==> src/rtl/vt100_seq_encoder.sv <==
`default_nettype none
// ============================================================================
// Module   : vt100_seq_encoder
// Brief    : Serialises key/report requests into VT100 byte sequences over a
//            valid/ready byte port. Optional macro APP_CURSOR_EN enables
//            application cursor-key mode (ESC O x).
// Revision : 1.0 - initial release
// ============================================================================
module vt100_seq_encoder #(
   parameter int DA_CLASS = 1,
   parameter int DA_OPTS  = 0
) (
   input  logic       clk,
   input  logic       rst,
   input  logic       req_valid,
   output logic       req_ready,
   input  logic [2:0] req_cmd,
   input  logic [7:0] req_pn1,
   input  logic [7:0] req_pn2,
   input  logic       app_cursor,
   output logic [7:0] tx_data,
   output logic       tx_valid,
   input  logic       tx_ready
);

   localparam logic [2:0] c_CMD_CHAR  = 3'd0;
   localparam logic [2:0] c_CMD_LEFT  = 3'd4;
   localparam logic [2:0] c_CMD_CPR   = 3'd5;
   localparam logic [2:0] c_CMD_DA    = 3'd6;
   localparam logic [2:0] c_CMD_DSR   = 3'd7;

   localparam logic [7:0] c_ESC       = 8'h1B;
   localparam logic [7:0] c_CSI       = 8'h5B;
   localparam logic [7:0] c_SS3       = 8'h4F;
   localparam logic [7:0] c_QMARK     = 8'h3F;
   localparam logic [7:0] c_SEMI      = 8'h3B;
   localparam logic [7:0] c_ZERO      = 8'h30;
   localparam logic [7:0] c_DA_CLASS  = 8'h30 + 8'(DA_CLASS);
   localparam logic [7:0] c_DA_OPTS   = 8'h30 + 8'(DA_OPTS);

   typedef enum logic [3:0] {
      S_IDLE  = 4'd0,
      S_ESC   = 4'd1,
      S_INTRO = 4'd2,
      S_QMARK = 4'd3,
      S_NUM1  = 4'd4,
      S_SEMI  = 4'd5,
      S_NUM2  = 4'd6,
      S_FINAL = 4'd7,
      S_RAW   = 4'd8
   } state_t;

   state_t     r_state;
   logic [1:0] r_idx;
   logic [2:0] r_cmd;
   logic [7:0] r_pn1;
   logic [7:0] r_pn2;
   logic       r_app;
   logic       r_ready;
   logic [7:0] r_tx_data;
   logic       r_tx_valid;

   state_t     w_nstate;
   logic [1:0] w_nidx;
   logic [7:0] w_nbyte;
   logic [1:0] w_n1;
   logic [1:0] w_n2;
   logic       w_is_key;

   // Number of decimal digits with leading zeros suppressed (1..3).
   function automatic logic [1:0] dec_len(input logic [7:0] v);
      if (v >= 8'd100)
         return 2'd3;
      else if (v >= 8'd10)
         return 2'd2;
      else
         return 2'd1;
   endfunction

   // ASCII digit idx (0 = most significant emitted digit) of v.
   function automatic logic [7:0] dec_digit(input logic [7:0] v, input logic [1:0] idx);
      logic [7:0] hund;
      logic [7:0] rem;
      logic [7:0] tens;
      logic [7:0] sel;
      logic [1:0] pos;
      hund = (v >= 8'd200) ? 8'd2 : ((v >= 8'd100) ? 8'd1 : 8'd0);
      rem  = v - hund * 8'd100;
      tens = 8'd0;
      for (int k = 1; k < 10; k++) begin
         if (rem >= 8'(k * 10))
            tens = 8'(k);
      end
      pos = idx + (2'd3 - dec_len(v));
      case (pos)
         2'd0:    sel = hund;
         2'd1:    sel = tens;
         default: sel = rem - tens * 8'd10;
      endcase
      return c_ZERO + sel;
   endfunction

   assign w_is_key = (req_cmd != c_CMD_CHAR) && (req_cmd <= c_CMD_LEFT);
   assign w_n1     = (r_cmd == c_CMD_CPR) ? dec_len(r_pn1) : 2'd1;
   assign w_n2     = (r_cmd == c_CMD_CPR) ? dec_len(r_pn2) : 2'd1;

   always_comb begin
      w_nstate = S_IDLE;
      w_nidx   = 2'd0;
      case (r_state)
         S_ESC:   w_nstate = S_INTRO;
         S_INTRO: begin
            case (r_cmd)
               c_CMD_CPR, c_CMD_DSR: w_nstate = S_NUM1;
               c_CMD_DA:             w_nstate = S_QMARK;
               default:              w_nstate = S_FINAL;
            endcase
         end
         S_QMARK: w_nstate = S_NUM1;
         S_NUM1: begin
            if (r_idx + 2'd1 < w_n1) begin
               w_nstate = S_NUM1;
               w_nidx   = r_idx + 2'd1;
            end else if (r_cmd == c_CMD_DSR) begin
               w_nstate = S_FINAL;
            end else begin
               w_nstate = S_SEMI;
            end
         end
         S_SEMI:  w_nstate = S_NUM2;
         S_NUM2: begin
            if (r_idx + 2'd1 < w_n2) begin
               w_nstate = S_NUM2;
               w_nidx   = r_idx + 2'd1;
            end else begin
               w_nstate = S_FINAL;
            end
         end
         default: w_nstate = S_IDLE;
      endcase
   end

   always_comb begin
      w_nbyte = 8'h00;
      case (w_nstate)
         S_ESC:   w_nbyte = c_ESC;
         S_INTRO: w_nbyte = r_app ? c_SS3 : c_CSI;
         S_QMARK: w_nbyte = c_QMARK;
         S_NUM1: begin
            case (r_cmd)
               c_CMD_CPR: w_nbyte = dec_digit(r_pn1, w_nidx);
               c_CMD_DA:  w_nbyte = c_DA_CLASS;
               default:   w_nbyte = c_ZERO;
            endcase
         end
         S_SEMI:  w_nbyte = c_SEMI;
         S_NUM2:  w_nbyte = (r_cmd == c_CMD_CPR) ? dec_digit(r_pn2, w_nidx) : c_DA_OPTS;
         S_FINAL: begin
            case (r_cmd)
               c_CMD_CPR: w_nbyte = 8'h52;
               c_CMD_DA:  w_nbyte = 8'h63;
               c_CMD_DSR: w_nbyte = 8'h6E;
               default:   w_nbyte = 8'h40 + {5'd0, r_cmd};
            endcase
         end
         S_RAW:   w_nbyte = r_pn1;
         default: w_nbyte = 8'h00;
      endcase
   end

   always_ff @(posedge clk or posedge rst) begin
      if (rst) begin
         r_state    <= S_IDLE;
         r_idx      <= 2'd0;
         r_cmd      <= 3'd0;
         r_pn1      <= 8'h00;
         r_pn2      <= 8'h00;
         r_app      <= 1'b0;
         r_ready    <= 1'b1;
         r_tx_data  <= 8'h00;
         r_tx_valid <= 1'b0;
      end else if (r_state == S_IDLE) begin
         if (req_valid && r_ready) begin
            r_cmd      <= req_cmd;
            r_pn1      <= req_pn1;
            r_pn2      <= req_pn2;
`ifdef APP_CURSOR_EN
            r_app      <= app_cursor && w_is_key;
`else
            r_app      <= 1'b0;
`endif
            r_idx      <= 2'd0;
            r_ready    <= 1'b0;
            r_tx_valid <= 1'b1;
            // First byte is known from the request itself, giving 1-cycle latency.
            if (req_cmd == c_CMD_CHAR) begin
               r_state   <= S_RAW;
               r_tx_data <= req_pn1;
            end else begin
               r_state   <= S_ESC;
               r_tx_data <= c_ESC;
            end
         end
      end else if (r_tx_valid && tx_ready) begin
         r_state    <= w_nstate;
         r_idx      <= w_nidx;
         r_tx_data  <= w_nbyte;
         r_tx_valid <= (w_nstate != S_IDLE);
         r_ready    <= (w_nstate == S_IDLE);
      end
   end

`ifndef APP_CURSOR_EN
   logic w_unused_app;
   assign w_unused_app = app_cursor ^ w_is_key;
`endif

   assign req_ready = r_ready;
   assign tx_data   = r_tx_data;
   assign tx_valid  = r_tx_valid;

endmodule
`default_nettype wire
==> config.mk <==
export PLATFORM = asap7
export DESIGN_NAME = vt100_seq_encoder
export DESIGN_NICKNAME = d
export VERILOG_FILES = /design/src/rtl/vt100_seq_encoder.sv
export SDC_FILE = /design/constraint.sdc
export NUM_CORES = 1
export LEC_CHECK = 0
export BUFFER_PORTS_ARGS = -buffer_cell BUFx4_ASAP7_75t_R
export CORE_UTILIZATION = 40
export CORNER = BC
export CTS_CLUSTER_SIZE = 24
export DETAILED_ROUTE_END_ITERATION = 12
export GPL_TIMING_DRIVEN = 0
export PLACE_DENSITY = 0.59
export REMOVE_ABC_BUFFERS = 1
export SKIP_CTS_REPAIR_TIMING = 1
export SYNTH_ARGS = -nofsm -noshare
export SYNTH_HDL_FRONTEND = slang
export SYNTH_SLANG_ARGS = --single-unit
export TNS_END_PERCENT = 20
==> constraint.sdc <==
# times in ps, capacitances in fF
create_clock -name clk -period 780 [get_ports clk]
set_clock_uncertainty 5 [all_clocks]
set_input_delay 39 -clock clk [delete_from_list [all_inputs] [get_ports clk]]
set_output_delay 39 -clock clk [all_outputs]
set_load 1 [all_outputs]
==> asap7_excerpts/config.mk <==
# Excerpt of asap7/config.mk
# The design's config.mk overrides what is set with ?=.
export DONT_USE_CELLS          = *x1p*_ASAP7* *xp*_ASAP7*
export DONT_USE_CELLS          += SDF* ICG*
export IO_PLACER_H             ?= M4
export IO_PLACER_V             ?= M5
export MIN_ROUTING_LAYER       ?= M2
export MIN_CLK_ROUTING_LAYER   ?= M4
export MAX_ROUTING_LAYER       ?= M7
==> asap7_excerpts/tech.lef <==
# Excerpt of asap7/lef/asap7_tech_1x_201209.lef
LAYER M1
  TYPE ROUTING ;
  DIRECTION VERTICAL ;
  PITCH 0.036 ;
  WIDTH 0.018 ;
END M1
LAYER M2
  TYPE ROUTING ;
  DIRECTION HORIZONTAL ;
  WIDTH 0.018 ;
  PITCH 0.045 0.036 ;
END M2
LAYER M3
  TYPE ROUTING ;
  DIRECTION VERTICAL ;
  PITCH 0.036 ;
  WIDTH 0.018 ;
END M3
LAYER M4
  TYPE ROUTING ;
  DIRECTION HORIZONTAL ;
  PITCH 0.048 ;
  WIDTH 0.024 ;
END M4
LAYER M5
  TYPE ROUTING ;
  DIRECTION VERTICAL ;
  PITCH 0.048 ;
  WIDTH 0.024 ;
END M5
LAYER M6
  TYPE ROUTING ;
  DIRECTION HORIZONTAL ;
  PITCH 0.064 ;
  WIDTH 0.032 ;
END M6
LAYER M7
  TYPE ROUTING ;
  DIRECTION VERTICAL ;
  PITCH 0.064 ;
  WIDTH 0.032 ;
  TYPE ROUTING ;
  DIRECTION VERTICAL ;
END M7
# Excerpt of asap7/lef/asap7sc7p5t_28_R_1x_220121a.lef
SITE asap7sc7p5t
  CLASS CORE ;
  SIZE 0.054 BY 0.270 ;
END asap7sc7p5t
==> asap7_excerpts/setRC.tcl <==
# Excerpt of asap7/setRC.tcl
# Resistance in kohm and capacitance in fF, per um of wire. Final timing uses extracted values instead.
set_layer_rc -layer M2 -resistance 4.62311E-02 -capacitance 1.84542E-01
set_layer_rc -layer M3 -resistance 3.63251E-02 -capacitance 1.53955E-01
set_layer_rc -layer M4 -resistance 2.03083E-02 -capacitance 1.89434E-01
set_layer_rc -layer M5 -resistance 1.93005E-02 -capacitance 1.71593E-01
set_layer_rc -layer M6 -resistance 1.18619E-02 -capacitance 1.76146E-01
set_layer_rc -layer M7 -resistance 1.25311E-02 -capacitance 1.47030E-01
set_wire_rc -signal -resistance 3.23151E-02 -capacitance 1.73323E-01
set_wire_rc -clock -resistance 5.13971E-02 -capacitance 1.44549E-01
==> asap7_excerpts/cells.lib <==
/* Parts of the Liberty data used for synthesis and timing (excerpt, values as in the source).
   Cells: for some kinds of gate, the type with the most total area after synthesis of run 1. Some
   cells of the worst setup path after layout of run 1 are included. Delay tables are given for some
   arcs of that path, cut to the rows and columns near its slews and loads. Of an arc's conditions,
   only those that set its delay on the path are kept. All files have the units and conditions of
   the first. Other cells, attributes and tables are omitted. */
/* asap7/lib/NLDM/asap7sc7p5t_AO_RVT_FF_nldm_211120.lib.gz */
library (asap7sc7p5t_AO_RVT_FF_nldm_211120) {
  delay_model : table_lookup;
  capacitive_load_unit (1,ff);
  leakage_power_unit : "1pW";
  time_unit : "1ps";
  voltage_unit : "1V";
  nom_temperature : 0;
  nom_voltage : 0.77;
  operating_conditions (PVT_0P77V_0C) {
    process : 1;
    temperature : 0;
    voltage : 0.77;
  }
  lu_table_template (delay_template_7x7_x1) {
    variable_1 : input_net_transition;
    variable_2 : total_output_net_capacitance;
  }
  cell (AO21x1_ASAP7_75t_R) {
    area : 0.08748;
    leakage_power () {
      value : 82.0151;
    }
    pin (Y) {
      direction : output;
      function : "(A1 * A2) + (B)";
    }
    pin (A1) {
      direction : input;
      capacitance : 0.620008;
      rise_capacitance : 0.620008;
      fall_capacitance : 0.611597;
    }
    pin (A2) {
      direction : input;
      capacitance : 0.634173;
      rise_capacitance : 0.634173;
      fall_capacitance : 0.634001;
    }
    pin (B) {
      direction : input;
      capacitance : 0.634463;
      rise_capacitance : 0.626818;
      fall_capacitance : 0.634463;
    }
  }
  cell (AO221x2_ASAP7_75t_R) {
    area : 0.16038;
    pin (Y) {
      direction : output;
      function : "(A1 * A2) + (B1 * B2) + (C)";
      timing () {
        related_pin : "B1";
        timing_sense : positive_unate;
        timing_type : combinational;
        when : "(A1 * !A2 * B2 * !C)";
        cell_rise (delay_template_7x7_x1) {
          index_1 ("5, 10");
          index_2 ("1.44, 2.88");
          values ( \
            "20.8933, 23.8446", \
            "22.2951, 25.3573" \
          );
        }
      }
    }
    pin (A1) {
      direction : input;
      capacitance : 0.523944;
      rise_capacitance : 0.516695;
      fall_capacitance : 0.523944;
    }
    pin (A2) {
      direction : input;
      capacitance : 0.489429;
      rise_capacitance : 0.487333;
      fall_capacitance : 0.489429;
    }
    pin (B1) {
      direction : input;
      capacitance : 0.570629;
      rise_capacitance : 0.570541;
      fall_capacitance : 0.570629;
    }
    pin (B2) {
      direction : input;
      capacitance : 0.537131;
      rise_capacitance : 0.537131;
      fall_capacitance : 0.532441;
    }
    pin (C) {
      direction : input;
      capacitance : 0.533998;
      rise_capacitance : 0.526702;
      fall_capacitance : 0.533998;
    }
  }
}
/* asap7/lib/NLDM/asap7sc7p5t_OA_RVT_FF_nldm_211120.lib.gz */
library (asap7sc7p5t_OA_RVT_FF_nldm_211120) {
  cell (OA21x2_ASAP7_75t_R) {
    area : 0.10206;
    leakage_power () {
      value : 118.393;
    }
    pin (Y) {
      direction : output;
      function : "(A1 * B) + (A2 * B)";
    }
    pin (A1) {
      direction : input;
      capacitance : 0.618357;
      rise_capacitance : 0.61012;
      fall_capacitance : 0.618357;
    }
    pin (A2) {
      direction : input;
      capacitance : 0.64849;
      rise_capacitance : 0.64849;
      fall_capacitance : 0.648421;
    }
    pin (B) {
      direction : input;
      capacitance : 0.636321;
      rise_capacitance : 0.636321;
      fall_capacitance : 0.629252;
    }
  }
}
/* asap7/lib/NLDM/asap7sc7p5t_SIMPLE_RVT_FF_nldm_211120.lib.gz */
library (asap7sc7p5t_SIMPLE_RVT_FF_nldm_250407) {
  lu_table_template (delay_template_7x7) {
    variable_1 : input_net_transition;
    variable_2 : total_output_net_capacitance;
  }
  cell (AND2x2_ASAP7_75t_R) {
    area : 0.08748;
    cell_leakage_power : 91.3895;
    leakage_power () {
      value : 91.3895;
    }
    pin (Y) {
      direction : output;
      function : "(A * B)";
    }
    pin (A) {
      direction : input;
      capacitance : 0.565527;
      rise_capacitance : 0.565527;
      fall_capacitance : 0.554236;
    }
    pin (B) {
      direction : input;
      capacitance : 0.577011;
      rise_capacitance : 0.576139;
      fall_capacitance : 0.577011;
    }
  }
  cell (AND4x1_ASAP7_75t_R) {
    area : 0.10206;
    pin (Y) {
      direction : output;
      function : "(A * B * C * D)";
      timing () {
        related_pin : "D";
        timing_sense : positive_unate;
        timing_type : combinational;
        cell_rise (delay_template_7x7) {
          index_1 ("10, 20");
          index_2 ("0.72, 1.44");
          values ( \
            "22.1376, 25.022", \
            "23.1777, 26.0617" \
          );
        }
      }
    }
    pin (A) {
      direction : input;
      capacitance : 0.65759;
      rise_capacitance : 0.656388;
      fall_capacitance : 0.65759;
    }
    pin (B) {
      direction : input;
      capacitance : 0.613859;
      rise_capacitance : 0.613859;
      fall_capacitance : 0.603316;
    }
    pin (C) {
      direction : input;
      capacitance : 0.612111;
      rise_capacitance : 0.612111;
      fall_capacitance : 0.600632;
    }
    pin (D) {
      direction : input;
      capacitance : 0.630056;
      rise_capacitance : 0.630056;
      fall_capacitance : 0.617848;
    }
  }
  cell (FAx1_ASAP7_75t_R) {
    area : 0.20412;
    pin (CON) {
      direction : output;
      function : "(!A * !B) + (!A * !CI) + (!B * !CI)";
    }
    pin (SN) {
      direction : output;
      function : "(A * B * !CI) + (A * !B * CI) + (!A * B * CI) + (!A * !B * !CI)";
      timing () {
        related_pin : "B";
        timing_sense : positive_unate;
        timing_type : combinational;
        when : "(A * !CI)";
        cell_rise (delay_template_7x7) {
          index_1 ("10, 20, 40");
          index_2 ("5.76, 11.52");
          values ( \
            "86.2479, 154.423", \
            "89.2784, 157.451", \
            "95.376, 163.613" \
          );
        }
      }
    }
    pin (A) {
      direction : input;
      capacitance : 2.04328;
      rise_capacitance : 2.04328;
      fall_capacitance : 2.0414;
    }
    pin (B) {
      direction : input;
      capacitance : 2.24198;
      rise_capacitance : 2.23871;
      fall_capacitance : 2.24198;
    }
    pin (CI) {
      direction : input;
      capacitance : 1.65129;
      rise_capacitance : 1.64904;
      fall_capacitance : 1.65129;
    }
  }
  cell (NAND2x1_ASAP7_75t_R) {
    area : 0.08748;
    pin (Y) {
      direction : output;
      function : "(!A) + (!B)";
      timing () {
        related_pin : "A";
        timing_sense : negative_unate;
        timing_type : combinational;
        cell_rise (delay_template_7x7) {
          index_1 ("10, 20");
          index_2 ("1.44, 2.88");
          values ( \
            "11.4082, 15.3268", \
            "14.6909, 18.764" \
          );
        }
      }
    }
    pin (A) {
      direction : input;
      capacitance : 1.07898;
      rise_capacitance : 1.07898;
      fall_capacitance : 1.04531;
    }
    pin (B) {
      direction : input;
      capacitance : 1.08055;
      rise_capacitance : 1.07894;
      fall_capacitance : 1.08055;
    }
  }
  cell (OR2x2_ASAP7_75t_R) {
    area : 0.08748;
    cell_leakage_power : 106.799;
    leakage_power () {
      value : 106.799;
    }
    pin (Y) {
      direction : output;
      function : "(A) + (B)";
    }
    pin (A) {
      direction : input;
      capacitance : 0.574119;
      rise_capacitance : 0.561511;
      fall_capacitance : 0.574119;
    }
    pin (B) {
      direction : input;
      capacitance : 0.572042;
      rise_capacitance : 0.572042;
      fall_capacitance : 0.571471;
    }
  }
  cell (OR3x1_ASAP7_75t_R) {
    area : 0.08748;
    pin (Y) {
      direction : output;
      function : "(A) + (B) + (C)";
      timing () {
        related_pin : "C";
        timing_sense : positive_unate;
        timing_type : combinational;
        cell_rise (delay_template_7x7) {
          index_1 ("5, 10");
          index_2 ("0.72, 1.44, 2.88");
          values ( \
            "10.8984, 13.0172, 16.9539", \
            "12.4113, 14.5187, 18.4588" \
          );
        }
      }
    }
    pin (A) {
      direction : input;
      capacitance : 0.653695;
      rise_capacitance : 0.653695;
      fall_capacitance : 0.652467;
    }
    pin (B) {
      direction : input;
      capacitance : 0.613187;
      rise_capacitance : 0.60146;
      fall_capacitance : 0.613187;
    }
    pin (C) {
      direction : input;
      capacitance : 0.646268;
      rise_capacitance : 0.633163;
      fall_capacitance : 0.646268;
    }
  }
}
/* asap7/lib/NLDM/asap7sc7p5t_SEQ_RVT_FF_nldm_220123.lib */
library (asap7sc7p5t_SEQ_RVT_FF_nldm_220123) {
  cell (DFFASRHQNx1_ASAP7_75t_R) {
    area : 0.37908;
    leakage_power () {
      value : 190.671;
    }
    pin (QN) {
      direction : output;
      function : "IQN";
    }
    pin (CLK) {
      direction : input;
      capacitance : 0.503152;
      rise_capacitance : 0.503152;
      fall_capacitance : 0.502958;
    }
    pin (D) {
      direction : input;
      capacitance : 0.623429;
      rise_capacitance : 0.623429;
      fall_capacitance : 0.620511;
    }
    pin (RESETN) {
      direction : input;
      capacitance : 0.802909;
      rise_capacitance : 0.802909;
      fall_capacitance : 0.800303;
    }
    pin (SETN) {
      direction : input;
      capacitance : 1.16446;
      rise_capacitance : 1.16211;
      fall_capacitance : 1.16446;
    }
    ff (IQN,IQNN) {
      clear : "!SETN";
      clocked_on : "CLK";
      next_state : "!D";
      preset : "!RESETN";
    }
  }
}
==> The excerpt's cells in the synthesized netlist of run 1 <==
{ "synth_cell_usage": {"columns": ["cell", "n", "total_area_um2"], "rows": [
  ["DFFASRHQNx1", 35, 13.268],
  ["OA21x2", 47, 4.797],
  ["AO21x1", 36, 3.149],
  ["AND2x2", 27, 2.362],
  ["OR2x2", 27, 2.362],
  ["NAND2x1", 26, 2.274],
  ["OR3x1", 26, 2.274],
  ["AND4x1", 10, 1.021],
  ["FAx1", 4, 0.816],
  ["AO221x2", 1, 0.160],
  ["types not in the excerpt (37)", 254, 26.842],
  ["total", 493, 59.326]
]} }

==> Slew, load and delay along the final worst setup path of run 1 <==
Loads are pin plus wire capacitance. Wire resistance can move a delay away from a plain table lookup.
{ "layout_launch": {"kind": "register to register", "launch_clk_at_ps": 40.9} }
{ "layout_arcs": {"columns": ["cell", "arc", "edges", "wire_delay_in_ps", "input_transition_ps", "output_load_fF", "cell_delay_ps", "t_out_ps"], "rows": [
  ["DFFASRHQNx1", "CLK to QN", "rise to rise", 0.0, 16.2, 15.07, 84.3, 125.2],
  ["AND4x1", "B to Y", "rise to rise", 0.9, 100.5, 1.83, 37.1, 163.2],
  ["OR2x2", "B to Y", "rise to rise", 0.1, 18.6, 2.22, 18.6, 182.0],
  ["INVx1", "A to Y", "rise to fall", 0.1, 10.3, 3.43, 12.6, 194.7],
  ["NAND2x1", "A to Y", "fall to rise", 0.3, 19.6, 2.37, 17.1, 212.1],
  ["FAx1", "B to SN", "rise to rise", 0.2, 21.1, 9.35, 130.1, 342.3],
  ["AND3x1", "A to Y", "rise to rise", 1.6, 191.9, 0.72, 36.7, 380.6],
  ["AND4x1", "D to Y", "rise to rise", 0.1, 12.2, 1.03, 23.6, 404.3],
  ["AO31x2", "B to Y", "rise to rise", 0.0, 12.5, 3.84, 23.5, 427.9],
  ["AO21x1", "A1 to Y", "rise to rise", 0.3, 18.2, 2.71, 20.2, 448.4],
  ["AOI21x1", "A1 to Y", "rise to fall", 0.1, 19.6, 1.70, 12.1, 460.7],
  ["OA211x2", "A2 to Y", "fall to fall", 0.2, 15.0, 1.75, 25.6, 486.5],
  ["FAx1", "CI to CON", "fall to rise", 0.1, 12.8, 3.01, 27.9, 514.5],
  ["AND5x1", "A to Y", "rise to rise", 0.0, 50.3, 0.78, 34.1, 548.7],
  ["OR3x1", "B to Y", "rise to rise", 0.1, 13.6, 0.67, 12.5, 561.3],
  ["OR3x1", "C to Y", "rise to rise", 0.0, 6.6, 0.95, 12.0, 573.4],
  ["AO221x2", "B1 to Y", "rise to rise", 0.1, 8.2, 0.77, 20.4, 593.9]
]} }
{ "layout_capture": {"arrival_time_ps": 594.0, "t_required_ps": 803.3, "setup_slack_ps": 209.3} }

==> results.toml, run 1 <==
[outcome]
status = "complete, no violations"

[grt]
grt_usage_pct = 7.88
m3_usage_pct = 15.3
grt_overflow_total = 0
grt_use_m4_pct = 1.81
grt_pass1_vias = 4196
grt_max_degree = 36
grt.busiest_layer = "M2"
grt_use_m2_pct = 19.6
grt_first_pass_wirelength_mm = 2.05

[synthesis]
ys_seq_elements = 35
synthTopCellsByArea = "DFFASRHQNx1 (22%), OA21x2 (8.1%), AO21x1 (5.3%), AND2x2 (4.0%), OR2x2 (4.0%)"
syn_avg_cell_area_um2 = 0.120
synth_largest_area_cell = "DFFASRHQNx1"
synth-seq-area-share_pct = 22.4
synth-warning-count = 1
ys.flop_type = "DFFASRHQNx1"
synthCells = 493
synth_top_area_share_pct = 22.4
synth_area_um2 = 59.3
ys_types = 47
synthArstFlopShare_pct = 100

[floorplan]
row_count = 44
initial_core_util_pct = 41.1
io_pins = 34
die_area_um2 = 201
core_region_area_um2 = 144
dieWidth_um = 14.2
die_h_um = 14.2

[sta]
fin_crit_sh_pct = 73.2
hold_slack_ps = 9.21
period_needed_ps = 571
setup_viol = 0
tightest_slew_ps = 231
max_freq_mhz = 1750
maxSlewHeadroom_pct = 27.9
hold_violations = 0
slew_violations = 0
rsz0062_at_grt = "false"
final.setup.tns_ps = 0

[final_layout]
fin_nets = 562
postLayoutCoreUtil_pct = 44.7
area_delta_synth_final_pct = 8.80
drive_above_1_share_pct = 35.5
fin_cells = 623
antenna_cells = 0

[route]
dr.pass1.iters = 3
drc = 0
num_vias = 4681
dr.first_iter.drc_count = 95
avgViaCountPerCell = 7.51
wl_per_cell_um = 2.04
drtAntennaViolNets = 0
routed_wl_mm = 1.27

[placement]
portBuffers = 32
dp_cells = 615
dp_hpwl_um = 970
gp_congestion = 0.568

[run]
maxCapViolations = 0

[clock_tree]
cts_root_buffer = "BUFx4"
cts_buffers = 5
clkSinkCount = 35
clk_pin_slew_worst_paths_ps = 16
clk_path_buf_depth = 2
cts_max_level = 2
cts_tree = "built"
clk_latency_ps = 42

[worst_setup_path]
critPathRequiredTime_ps = 803
r2r_end = "tx_data[3]"
cp.arrival_ps = 594
crit_type = "flop to flop"
slowest_stage = "FAx1"
max_stage_delay_ps = 130
r2r_slack_ps = 209
cp-end-kind = "flop"
cp_max_fo = 18
r2r_cells = 16
crit_path_cell_trace = "AND4x1 -> OR2x2 -> INVx1 -> NAND2x1 -> FAx1 -> AND3x1 -> AND4x1 -> AO31x2 -> AO21x1 -> AOI21x1 -> OA211x2 -> FAx1 -> AND5x1 -> OR3x1 -> OR3x1 -> AO221x2"
r2r-start = "r_pn2[7]"
startpoint_type = "flop"

[min_path]
worstHoldPathType = "input pin to flop"
hp-start = "req_pn2[4]"
min_to = "r_pn2[4]"
holdPathStages = 2
synthesized netlist by cell type, types with 11 or more instances:
| cell | number |
|---|---|
| NOR2x1 | 22 |
| NAND2x1 | 26 |
| AND2x2 | 27 |
| OR2x2 | 27 |
| OR3x1 | 26 |
| AO32x1 | 11 |
| BUFx3 | 12 |
| BUFx2 | 12 |
| OA211x2 | 14 |
| OA21x2 | 47 |
| AO21x1 | 36 |
| INVx1 | 48 |
| DFFASRHQNx1 | 35 |
| AND3x1 | 20 |
| OAI21x1 | 13 |
| AOI21x1 | 18 |
sequential cells by signal, summed over array words and instances (netlist names):
signal,count
r_idx,2
req_ready,1
r_state,4
r_pn2,8
r_cmd,3
tx_data,8
r_pn1,8
tx_valid,1
critical path, delay by kind of cell (launching register included):
kind,cells,cell delay (ps)
buffers and inverters,1,13
AOI/OAI and AO/OA,5,102
adders and majority gates,2,158
and+or+nand+nor,8,192
DFF,1,84
cell families (layout without fill, tap and decap cells):
logic type               after synthesis  count (layout)  synth area share [%]
adder cells (fa/ha/maj)                4               4                  1.38
XOR/XNOR                              11              11                  3.00
AND/OR/NAND/NOR                      183             183                  28.6
other                                  1              35                0.0737
AO/OA/AOI/OAI                        176             176                  35.6
buffers and inverters                 83              91                  8.95
flip-flops                            35              35                  22.4
cell type report:
cell class              count  area, um2
fillers                   778       79.8
well taps                  88       2.57
multi-input cells         374       40.7
inverters                  51       2.27
repair buffers             32       3.27
clock buffers               8      0.933
tie cells                  35       1.53
flip-flops and latches     35       13.3
how the worst max path moves through the flow:
stage | cells past startpoint | end | slack (ps) | start
2_1_floorplan | 16 | tx_data[3] | 248 | r_pn2[7]
3_3_place_gp | 16 | tx_data[3] | 212 | r_pn2[7]
3_5_place_dp | 16 | tx_data[3] | 211 | r_pn2[7]
4_1_cts | 16 | tx_data[3] | 208 | r_pn2[7]
5_1_grt | 16 | tx_data[3] | 193 | r_pn2[7]
6_report | 16 | tx_data[3] | 209 | r_pn2[7]
placed cells by master, fill, tap and decap left out, types with 5 or more instances in the layout:
cell and instances:
XOR2x2 6, AND4x1 10, OA211x2 14, AOI211x1 5, AOI21x1 18, OAI21x1 13, OR2x2 27, TIEHIx1 35
OR4x1 9, AO211x2 8, BUFx4 37, OA21x2 47, DFFASRHQNx1 35, OR3x1 26, AO32x1 11, NAND2x1 26
AO221x1 10, NOR2x1 22, AND3x1 20, INVx1 48, AO21x1 36, AND2x2 27
through the flow:
step	area, um2	setup slack (ps)
global placement	63.6	212
detailed placement	63.6	211
floorplan	57.8	248
CTS	64.5	208
global route	64.5	193
finish	64.5	209
layer usage:
layer  up-vias  wire length, um  share of wire [%]
M5           0               21                1.6
M6           0                0                  0
M7           -                0                  0
M2        2631              541                 42
M4          17               97                7.6
M1        1807                -                  -
M3         226              612                 48
Power of run 1 is left out: the tool's default activity adds up to more than one toggle a clock period on the data nets, which glitch-free logic cannot reach.
==> inputs of run 2 (changes only) <==
- ABC_AREA: unset -> 1
- PLACE_DENSITY: 0.59 -> 0.61
- clock period: 780 -> 520 ps (I/O delays scaled with it)
==> run 2 against run 1 <==
Highest routed layer unchanged. Sequential share of layout area grew 0.27 points. Design area decreased by 1.3%. Hold slack lost 1.4 ps. Register-to-register slack worse by 160 ps. Routed wire length is 20% lower.
==> results.toml, run 2 <==
[min_path]
holdPathStages = 3
worstHoldPathType = "input pin to flop"
hp-start = "req_pn2[4]"
min_to = "r_pn2[4]"

[pwr]
power_density_nw_per_um2 = 2610
p_leak_nw = 41.9
vdd_ir_drop_max_uv = 1990

[route]
dr.first_iter.drc_count = 39
wl_per_cell_um = 1.57
routed_wl_mm = 1.01
avgViaCountPerCell = 6.17
num_vias = 3995
drc = 0
drtAntennaViolNets = 0
dr.pass1.iters = 4

[sta]
maxSlewHeadroom_pct = 20.4
slew_violations = 0
final.setup.tns_ps = 0
period_needed_ps = 466
rsz0062_at_grt = "false"
tightest_slew_ps = 255
fin_crit_sh_pct = 89.6
setup_viol = 0
hold_violations = 0
max_freq_mhz = 2150

[placement]
portBuffers = 32
dp_cells = 619
dp_hpwl_um = 828
gp_congestion = 0.549

[grt]
grt_usage_pct = 6.68
grt_overflow_total = 0
grt_max_degree = 41
grt_first_pass_wirelength_mm = 1.72
grt_pass1_vias = 3822

[worst_setup_path]
r2r-start = "r_state[2]"
crit_type = "flop to flop"
cp_max_fo = 40
r2r_cells = 8
r2r_slack_ps = 54
critPathRequiredTime_ps = 543
startpoint_type = "flop"
cp.arrival_ps = 489
crit_start = "r_state[2]"
r2r_end = "tx_data[4]"
cp-end-kind = "flop"

[clock_tree]
cts_buffers = 5
clkSinkCount = 35
clk_path_buf_depth = 2
cts_tree = "built"
clk_pin_slew_worst_paths_ps = 16
cts_root_buffer = "BUFx4"
cts_max_level = 2
clk_latency_ps = 41

[floorplan]
core_region_area_um2 = 136
die_area_um2 = 190
io_pins = 34
row_count = 43
initial_core_util_pct = 40.9
dieWidth_um = 13.8
die_h_um = 13.8

[final_layout]
fin_nets = 588
drive_above_1_share_pct = 23.5
final_common_cell = "INVx1"
antenna_cells = 0
nFillCells = 731
area_delta_synth_final_pct = 14.6
fin_cells = 647
final_cell_mix = "INVx1 (74), NOR2x1 (62), NAND2x1 (51)"

[synthesis]
synth_largest_area_cell = "DFFASRHQNx1"
ys.flop_type = "DFFASRHQNx1"
synthTopCellsByCount = "INVx1 (74), NOR2x1 (62), NAND2x1 (51), AOI21x1 (46), AO21x1 (41)"
syn_avg_cell_area_um2 = 0.115
synthTopCellsByArea = "DFFASRHQNx1 (24%), NOR2x1 (9.8%), AOI21x1 (9.6%), NAND2x1 (8.0%), OAI21x1 (7.8%)"
synth_top_area_share_pct = 23.9
synth_comb_area_leader = "simple AND/OR/NAND/NOR gates"
yosysMostFrequentCell = "INVx1"
synth_area_um2 = 55.6
synth-warning-count = 1
synth-seq-area-share_pct = 23.9
synthArstFlopShare_pct = 100
ys_seq_elements = 35
synthCells = 483
synth_xor_area_share_pct = 4.35
synthAdderAreaFrac_pct = 1.47
ys_types = 41
synthSimpleGateAreaFrac_pct = 30.5
synth_compound_area_share_pct = 29.2

[run]
maxCapViolations = 0

[outcome]
status = "complete, no violations"
-- run 2: cell types whose count changed after synthesis, moves of 10 or more --
cell,before,now
NOR2x1,22,62
OA21x2,47,9
AOI21x1,18,46
OR2x2,27,0
INVx1,48,74
NAND2x1,26,51
OR3x1,26,1
OAI21x1,13,37
OA211x2,14,1
AO32x1,11,1
-- run 2: worst max path at each step --
stage	endpoint	cells after the start
after floorplan	tx_data[2]	19
after global placement	tx_data[2]	19
after detailed placement	tx_data[2]	19
after CTS	tx_data[2]	19
after global routing	tx_data[4]	8
final	tx_data[4]	8
-- run 2: per-stage QoR --
| stage | setup WS (ps) | utilization [%] | hold slack [ps] | power [mW] | instance area, um2 |
|---|---|---|---|---|---|
| 2_1_floorplan | 43.3 | - | 23.9 | 0.0819 | 55.5 |
| 3_3_place_gp | 4.63 | 45.1 | 34.8 | 0.0893 | 61.3 |
| 3_5_place_dp | 1.21 | 45.1 | 34.8 | 0.0893 | 61.3 |
| 4_1_cts | -2.11 | 45.7 | -4.44 | 0.164 | 62.2 |
| 5_1_grt | 34.1 | 46.8 | 6.55 | 0.171 | 63.7 |
| 6_report | 54.2 | 46.8 | 7.82 | 0.166 | 63.7 |
-- run 2: kinds of logic after synthesis --
| group | after synthesis |
|---|---|
| buffers and inverters | 104 |
| XOR/XNOR | 15 |
| adder cells (fa/ha/maj) | 4 |
| AND/OR/NAND/NOR | 177 |
| other | 1 |
| flip-flops | 35 |
| AO/OA/AOI/OAI | 147 |
-- run 2: layout make-up --
class / count / area (um2) / area share [%]
multi-input cells: 343 / 36.5 / 57.2
flip-flops and latches: 35 / 13.3 / 20.8
repair buffers: 52 / 4.74 / 7.44
inverters: 88 / 4.27 / 6.71
well taps: 86 / 2.51 / 3.94
tie cells: 35 / 1.53 / 2.40
clock buffers: 8 / 0.933 / 1.46
-- run 2: worst max-delay path, cell delays in order, from the launching register on --
cell and delay [ps]:
DFFASRHQNx1 50, AND2x2 21, AND3x1 24, AND3x1 120, NOR2x1 116, INVx1 54, AND2x4 25, OA21x2 17
AO21x1 14
-- run 2: routing by layer --
| layer | part of all wire, % | global-route usage (%) | vias to the layer above | routed length, um |
|---|---|---|---|---|
| M1 | - | - | 1654 | - |
| M2 | 40 | 14.7 | 2189 | 410 |
| M3 | 52 | 14.4 | 122 | 531 |
| M4 | 3.9 | 1.26 | 30 | 40 |
| M5 | 3.3 | 1.86 | 0 | 33 |
| M6 | 0 | 0 | 0 | 0 |
| M7 | 0 | 0 | - | 0 |
-- run 2: where the power goes --
group / switching [mW] / internal (mW) / leakage, nW
combinational: 0.00705 / 0.00755 / 37.0
sequential: 0 / 0.0758 / 4.19
clock: 0.0330 / 0.0426 / 0.728
No activity file was read; power rests on OpenSTA's default activity.
